### config.mk
export PLATFORM = ihp-sg13g2
export DESIGN_NAME = eth_tx_framer
export DESIGN_NICKNAME = d
export VERILOG_FILES = /design/src/rtl/eth_tx_framer.sv
export SDC_FILE = /design/constraint.sdc
export NUM_CORES = 1
export LEC_CHECK = 0
export BUFFER_PORTS_ARGS = -buffer_cell sg13g2_buf_2
export CAP_MARGIN = 25
export CORE_ASPECT_RATIO = 1.75
export CORE_UTILIZATION = 40
export CTS_BUF_LIST = sg13g2_buf_16
export DETAILED_ROUTE_END_ITERATION = 6
export GPL_TIMING_DRIVEN = 0
export PLACE_DENSITY_LB_ADDON = 0.15
export SLEW_MARGIN = 15
export SYNTH_ARGS = -nofsm -noshare
export SYNTH_HDL_FRONTEND = slang
export SYNTH_SLANG_ARGS = --single-unit
### constraint.sdc
create_clock -name clk125 -period 1.6 [get_ports clk125]
set_clock_uncertainty 0.2 [all_clocks]
set_input_delay 0.08 -clock clk125 [delete_from_list [all_inputs] [get_ports clk125]]
set_output_delay 0.08 -clock clk125 [all_outputs]
set_load 0.01 [all_outputs]
### src/rtl/eth_tx_framer.sv
// Ethernet II transmit framer: wraps a payload byte stream with preamble/SFD, zero pad,
// CRC32 FCS and inter-frame gap, producing registered GMII-style byte outputs.
module eth_tx_framer #(
    parameter int PREAMBLE_LEN = 7,
    parameter int MIN_PAYLOAD  = 60,
    parameter int MAX_PAYLOAD  = 1514,
    parameter int IFG_BYTES    = 12
) (
    input  logic       clk125,
    input  logic       rst_n,
    input  logic [7:0] s_data,
    input  logic       s_valid,
    input  logic       s_last,
    output logic       s_ready,
    output logic [7:0] gmii_txd,
    output logic       gmii_txen,
    output logic       gmii_txer,
    output logic       busy
);
    localparam logic [10:0] PRE_LAST = 11'(PREAMBLE_LEN - 1);
    localparam logic [10:0] MIN_LEN  = 11'(MIN_PAYLOAD);
    localparam logic [10:0] MAX_LEN  = 11'(MAX_PAYLOAD);
    localparam logic [10:0] IFG_LAST = 11'(IFG_BYTES - 1);
    localparam logic [31:0] CRC_POLY = 32'hEDB88320;

    typedef enum logic [3:0] {
        S_IDLE, S_PRE, S_SFD, S_DATA, S_PAD, S_FCS, S_ERR, S_DRAIN, S_IFG
    } state_e;

    state_e      state_q, state_d;
    logic [10:0] cnt_q, cnt_d;
    logic [31:0] crc_q, crc_d;
    logic [7:0]  txd_q, txd_d;
    logic        txen_q, txen_d;
    logic        txer_q, txer_d;
    logic [10:0] cnt_inc;
    logic [31:0] fcs_shift;

    function automatic logic [31:0] crc_next(input logic [31:0] crc, input logic [7:0] data);
        logic [31:0] c;
        c = crc ^ {24'h0, data};
        for (int i = 0; i < 8; i++) c = c[0] ? ((c >> 1) ^ CRC_POLY) : (c >> 1);
        return c;
    endfunction

    assign cnt_inc   = cnt_q + 11'd1;
    // FCS goes out as ~crc, least-significant byte first; cnt_q indexes the byte
    assign fcs_shift = ~crc_q >> {cnt_q[1:0], 3'b000};

    always_comb begin
        state_d = state_q;
        cnt_d   = cnt_q;
        crc_d   = crc_q;
        txd_d   = 8'h00;
        txen_d  = 1'b0;
        txer_d  = 1'b0;
        case (state_q)
            S_IDLE: begin
                // first preamble byte is launched on the same edge that sees s_valid
                if (s_valid) begin
                    state_d = S_PRE;
                    txd_d   = 8'h55;
                    txen_d  = 1'b1;
                    cnt_d   = 11'd1;
                    crc_d   = '1;
                end
            end
            S_PRE: begin
                txd_d  = 8'h55;
                txen_d = 1'b1;
                cnt_d  = cnt_inc;
                if (cnt_q == PRE_LAST) state_d = S_SFD;
            end
            S_SFD: begin
                txd_d   = 8'hD5;
                txen_d  = 1'b1;
                cnt_d   = '0;
                state_d = S_DATA;
            end
            S_DATA: begin
                txen_d = 1'b1;
                if (s_valid) begin
                    txd_d = s_data;
                    crc_d = crc_next(crc_q, s_data);
                    cnt_d = cnt_inc;
                    if (s_last) begin
                        if (cnt_inc < MIN_LEN) begin
                            state_d = S_PAD;
                        end else begin
                            state_d = S_FCS;
                            cnt_d   = '0;
                        end
                    end else if (cnt_inc == MAX_LEN) begin
                        state_d = S_ERR;
                    end
                end else begin
                    txer_d  = 1'b1;
                    state_d = S_DRAIN;
                end
            end
            S_PAD: begin
                txen_d = 1'b1;
                crc_d  = crc_next(crc_q, 8'h00);
                cnt_d  = cnt_inc;
                if (cnt_inc == MIN_LEN) begin
                    state_d = S_FCS;
                    cnt_d   = '0;
                end
            end
            S_FCS: begin
                txd_d  = fcs_shift[7:0];
                txen_d = 1'b1;
                cnt_d  = cnt_inc;
                if (cnt_q[1:0] == 2'd3) begin
                    state_d = S_IFG;
                    cnt_d   = '0;
                end
            end
            S_ERR: begin
                txen_d  = 1'b1;
                txer_d  = 1'b1;
                state_d = S_DRAIN;
            end
            S_DRAIN: begin
                if (s_valid && s_last) begin
                    state_d = S_IFG;
                    cnt_d   = '0;
                end
            end
            S_IFG: begin
                cnt_d = cnt_inc;
                if (cnt_q == IFG_LAST) state_d = S_IDLE;
            end
            default: state_d = S_IDLE;
        endcase
    end

    always_ff @(posedge clk125 or negedge rst_n) begin
        if (!rst_n) begin
            state_q <= S_IDLE;
            cnt_q   <= '0;
            crc_q   <= '1;
            txd_q   <= 8'h00;
            txen_q  <= 1'b0;
            txer_q  <= 1'b0;
        end else begin
            state_q <= state_d;
            cnt_q   <= cnt_d;
            crc_q   <= crc_d;
            txd_q   <= txd_d;
            txen_q  <= txen_d;
            txer_q  <= txer_d;
        end
    end

    assign s_ready   = (state_q == S_DATA) || (state_q == S_DRAIN);
    assign busy      = (state_q != S_IDLE);
    assign gmii_txd  = txd_q;
    assign gmii_txen = txen_q;
    assign gmii_txer = txer_q;
endmodule

==> results of run 1 <==
flip-flops by register name, indices dropped and copies added (netlist names):
| register | cells |
|---|---|
| crc_q | 32 |
| gmii_txer | 1 |
| cnt_q | 11 |
| gmii_txd | 8 |
| gmii_txen | 1 |
| state_q | 4 |
final cells by class:
| class | count | area, um2 |
|---|---|---|
| fillers | 1133 | 9310 |
| multi-input cells | 414 | 5060 |
| flip-flops and latches | 57 | 2820 |
| repair buffers | 174 | 1810 |
| clock buffers | 17 | 771 |
| plain buffers | 37 | 568 |
| inverters | 32 | 176 |
| clock inverters | 15 | 81.6 |
logic make-up after synthesis:
kind of cell,synth area share
DFF,0.332
xor gates and xnor gates,0.217
and+or+nand+nor,0.141
AOI/OAI and AO/OA,0.172
muxes,0.0559
buffers and inverters,0.0817
cell usage after synthesis (all sizes together), types with 2 or more instances:
library cell / instances / area share
inv: 32 / 0.021
xnor2: 99 / 0.17
nand2: 52 / 0.045
o21ai: 39 / 0.042
and2: 12 / 0.013
nor3: 7 / 0.0075
and3: 2 / 0.0030
or4: 2 / 0.0035
nor2b: 9 / 0.010
a22oi: 35 / 0.045
a21oi: 22 / 0.024
nor4: 10 / 0.013
nand3: 11 / 0.012
a21o: 14 / 0.021
mux2: 9 / 0.020
mux4: 8 / 0.036
nand4: 3 / 0.0039
nand2b: 2 / 0.0022
nor2: 19 / 0.017
dfrbpq: 57 / 0.33
xor2: 27 / 0.047
a221oi: 23 / 0.040
or2: 6 / 0.0065
buf: 52 / 0.061
per-stage QoR:
stage / TNS (ps) / std cells / hold slack [ps] / util
floorplan: -334 / 555 / -24.4 / -
global placement: -12590 / 574 / 103 / 0.419
detailed placement: -20360 / 606 / 106 / 0.430
CTS: 0 / 690 / 11.8 / 0.511
global route: -1720 / 746 / 57.3 / 0.548
finish: -121 / 746 / 60.0 / 0.548
power by group through the flow:
stage	combinational, W	sequential, W	clock (W)
after floorplan	0.00491	0.00291	0
after global placement	0.00588	0.00299	0
after detailed placement	0.00603	0.00299	0
after CTS	0.00684	0.00303	0.00220
after global routing	0.00814	0.00306	0.00228
final	0.00762	0.00304	0.00218
worst register-to-register path, stage by stage (launching register included):
cell	delay (ps)
dfrbpq_2	180
buf_8	80
buf_16	70
xnor2_1	130
xnor2_1	210
buf_2	150
xor2_1	150
xnor2_1	120
a22oi_1	110
o21ai_1	100
timing repair:
item                       CTS  global route
setup endpoints to repair   55            45
hold endpoints to repair    10             0
setup buffers               56            65
pin swaps                   32            58
resized for setup           77            54
hold buffers                 7             0
layer usage:
metal | track usage | up-vias | wire [um]
Metal1 | - | 2342 | -
Metal2 | 0.289 | 2421 | 12900
Metal3 | 0.114 | 395 | 8080
Metal4 | 0.0332 | 4 | 4230
Metal5 | 0 | - | 24
path summary, 6_finish.rpt:
kind / slack, ps / end / depth (start not counted)
max in group asynchronous: 500 / crc_q[30]$_DFFE_PN1P_ / 4
hold reg to reg: 110 / crc_q[12]$_DFFE_PN1P_ / 2
setup / recovery: -30 / crc_q[18]$_DFFE_PN1P_ / 9
setup reg to reg: -30 / crc_q[18]$_DFFE_PN1P_ / 9
min in group asynchronous: 80 / state_q[3]$_DFFE_PN0P_ / 2
hold / removal: 60 / crc_q[23]$_DFFE_PN1P_ / 3
==> flow_summary.yaml, run 1 <==
outcome:
  status: "complete, but fails checks"
  violations: "max-fanout violations, negative setup slack"
finish:
  final_cell_mix: "buf_1 (110), xnor2_1 (99), buf_2 (49)"
  design_area_um2: 11300
  fin_nets: 745
  drive_above_1_share: 0.212
  area_growth_pct: 34.1
  final_common_cell: "buf_1"
  n_antenna_cell: 0
timing:
  fin_ws_ps: -32.0
  fanout_violations: 1
  max-slew-margin-rel: 0.832
  rsz0062_at_grt: "true"
  tightest_slew_ps: 420
  period_minus_slack_ps: 1630
  setup_viol: 8
  max_freq_ghz: 0.613
  hold_viol: 0
  drv_slew: 0
  post-route-period-util: 1.02
run:
  cap_violations: 0
worst_setup_path:
  critPathCaptureType: "flop"
  criticalPathCategory: "reg -> reg"
  cp_data_arrival_time_ps: 1510
  cpMaxStageDelayCell: "xnor2_1"
  path_buf_inv: 3
  critical_path_required_ps: 1480
  path_max_fanout: 6
  critical_path.top_delay_family: "XOR/XNOR gates"
  slowest_delay_ps: 210
  cp-startpoint: "crc_q[5]$_DFFE_PN1P_"
  cpMostUsedCell: "xnor2_1"
  worstPathCellList: "buf_8, buf_16, xnor2_1, xnor2_1, buf_2, xor2_1, xnor2_1, a22oi_1, o21ai_1"
  reg2reg_from: "crc_q[5]$_DFFE_PN1P_"
  cp-start-kind: "flop"
synthesis:
  synth_area_um2: 8410
  ys_types: 35
  yosys_warnings: 1
  synth_cells: 555
  ys_seq_area_frac: 0.332
  synth-main-ff-cell: "dfrbpq_1"
  syn_area_per_cell_um2: 15.2
  postSynthNetCount: 567
  synth_seq_cells: 57
grt:
  grt_start_max_net_pins: 17
  grt_first_pass_wirelength_mm: 35.7
  antenna_found_initial: 0
  overflow: 0
  first_global_vias: 4575
  grt_use_total: 0.102
die:
  design.core.area_um2: 20600
  die_h_um: 227
  rows: 50
  dieArea_um2: 32800
  nWellTaps: 0
  start_util: 0.409
  pin_count: 24
  die_w_um: 145
worst_hold_path:
  hp-class: "in -> reg"
  hp-start: "s_valid"
detailed_routing:
  vias: 5162
  drtIter0Drc: 521
  wirelength_mm: 25.3
  via_per_inst: 6.92
  wl_per_cell_um: 33.9
  route.detailed.drc: 0
  firstDrtPassIters: 5
  ant_nets: 0
clocking:
  cts_max_level: 4
  tritoncts: "done"
  clockBufferDepth: 2
  path_clk_slew_ps: 20
  cts_buffers: 17
  clk_latency_ps: 210
  cts_num_sinks: 57
  cts-root-buf: "buf_16"
place:
  place_hpwl_mm: 18.1
  dpl-instance-area_um2: 8860
  place_ws_ps: -737
  io_buffers: 19
  gp_congestion: 0.505
pwr:
  p_clk_frac: 0.170
  peakVddDrop_v: 0.0162
  seqPwrFrac: 0.236
  powerDensity_nw_per_um2: 1140
  p_switching_w: 0.00460
  internal_power_w: 0.00824
  combPwrFrac: 0.594
  p_leak_nw: 671
  total_power_w: 0.0128
  swShare: 0.358
No activity file was read; power rests on OpenSTA's default activity.
==> run 2: changes to the inputs <==
- BUFFER_PORTS_ARGS: -buffer_cell sg13g2_buf_2 -> -buffer_cell sg13g2_buf_4
==> flow_summary.yaml, run 2 (synthesis gave the netlist of run 1 again) <==
finish:
  regMostFlops: "crc_q"
  n_antenna_cell: 0
  finish.utilization: 0.544
  largest_reg_flops: 32
  fin_nets: 729
  final_common_cell: "xnor2_1"
  drive_above_1_share: 0.218
  area_growth_pct: 33.2
  final_cell_mix: "xnor2_1 (99), buf_1 (90), inv_1 (46)"
detailed_routing:
  metal2_length_mm: 12.6
  dr_wl_metal3_mm: 8.03
  wl_per_cell_um: 34.1
  ant_nets: 0
  firstDrtPassIters: 5
  dr_wl_metal4_mm: 4.26
  vias: 5151
  wirelength_mm: 24.9
  route.detailed.drc: 0
  drtIter0Drc: 564
  via_per_inst: 7.06
worst_setup_path:
  worstReg2RegEnd: "cnt_q[2]$_DFFE_PN0P_"
  criticalPathCategory: "reg -> reg"
  ff2ff_path_depth: 8
  critPathCaptureType: "flop"
  reg2reg_from: "state_q[0]$_DFFE_PN0P_"
  r2r_slack_ps: -30
  critical_path_required_ps: 1500
  cp-start-kind: "flop"
  cp_data_arrival_time_ps: 1540
  path_max_fanout: 8
grt:
  overflow: 0
  grt_start_max_net_pins: 17
  grt_first_pass_wirelength_mm: 35.6
  antenna_found_initial: 0
  first_global_vias: 4625
  grt_use_total: 0.102
place:
  place_hpwl_mm: 18.0
  gp_congestion: 0.501
  io_buffers: 19
die:
  dieArea_um2: 32800
  rows: 50
  design.core.area_um2: 20600
  start_util: 0.409
  pin_count: 24
  nWellTaps: 0
  die_h_um: 227
  die_w_um: 145
timing:
  fin_ws_ps: -32.9
  drv_slew: 0
  period_minus_slack_ps: 1630
  hold_viol: 0
  fin_tns_setup_ps: -144
  max_freq_ghz: 0.612
  rsz0062_at_grt: "true"
  max-slew-margin-rel: 0.822
  tightest_slew_ps: 447
  fanout_violations: 1
  post-route-period-util: 1.02
  setup_viol: 9
run:
  cap_violations: 0
pwr:
  p_leak_nw: 684
  powerDensity_nw_per_um2: 1160
  total_power_w: 0.0130
  peakVddDrop_v: 0.0340
clocking:
  cts_max_level: 4
  cts-root-buf: "buf_16"
  clockBufferDepth: 2
  tritoncts: "done"
  clk_latency_ps: 220
  cts_num_sinks: 57
  cts_buffers: 17
  path_clk_slew_ps: 20
outcome:
  status: "complete, but fails checks"
  violations: "max-fanout violations, negative setup slack"
worst_hold_path:
  hp-class: "in -> async"
-- run 2: cell count changes in the layout (fill, tap and decap cells not counted), moves of 2 or more --
cell   delta
buf_1    -20
buf_2    -13
buf_4    +20
buf_8     -2
-- run 2: what timing repair did --
action | in CTS | in global routing
endpoints found under the setup margin | 53 | 43
setup buffers | 60 | 37
endpoints found under the hold margin | 10 | 0
hold buffers | 7 | 0
pin swaps | 30 | 57
resized for setup | 80 | 54
-- run 2: critical path, cell delays in order, from the launching register on --
cell and delay [ps]:
dfrbpq_2 210, buf_2 110, buf_4 130, nor2b_1 60
o21ai_1 150, a21o_1 210, nand2_2 150, a221oi_1 200
or2_1 110
-- run 2: report_power, final --
| part | internal, W | switching (W) |
|---|---|---|
| clock | 0.00156 | 0.000623 |
| combinational | 0.00413 | 0.00368 |
| sequential | 0.00273 | 0.000305 |
-- run 2: cell type report --
cell class              instances  area (um2)
inverters                      32         176
flip-flops and latches         57        2820
clock inverters                15        81.6
fillers                      1109        9380
plain buffers                  41         541
multi-input cells             414        5050
clock buffers                  17         771
repair buffers                154        1770
-- run 2: layer usage --
metal   vias to the layer above  GRT usage  share of wire
Metal5                        -          0        0.00068
Metal2                     2423      0.292           0.51
Metal3                      412      0.116           0.32
Metal4                        6     0.0259           0.17
Metal1                     2310          -              -
-- run 2: how the worst max path moves through the flow --
stage / to / cells after the start / slack [ps] / from
after floorplan: crc_q[29]$_DFFE_PN1P_ / 7 / -100 / crc_q[7]$_DFFE_PN1P_
after global placement: crc_q[29]$_DFFE_PN1P_ / 7 / -560 / crc_q[1]$_DFFE_PN1P_
after detailed placement: crc_q[20]$_DFFE_PN1P_ / 10 / -720 / state_q[1]$_DFFE_PN0P_
after CTS: crc_q[20]$_DFFE_PN1P_ / 9 / -20 / crc_q[1]$_DFFE_PN1P_
after global routing: cnt_q[3]$_DFFE_PN0P_ / 7 / -140 / cnt_q[7]$_DFFE_PN0P_
final: cnt_q[2]$_DFFE_PN0P_ / 8 / -30 / state_q[0]$_DFFE_PN0P_
-- run 2: metrics by stage --
step,instance area (um2),hold slack [ps],instances,worst slack [ps]
after global routing,11200,39.0,730,-138
after detailed placement,8970,86.1,607,-719
after floorplan,8450,-24.4,555,-100
after global placement,8730,94.6,574,-562
final,11200,33.1,730,-32.9
after CTS,10700,14.9,695,-19.5
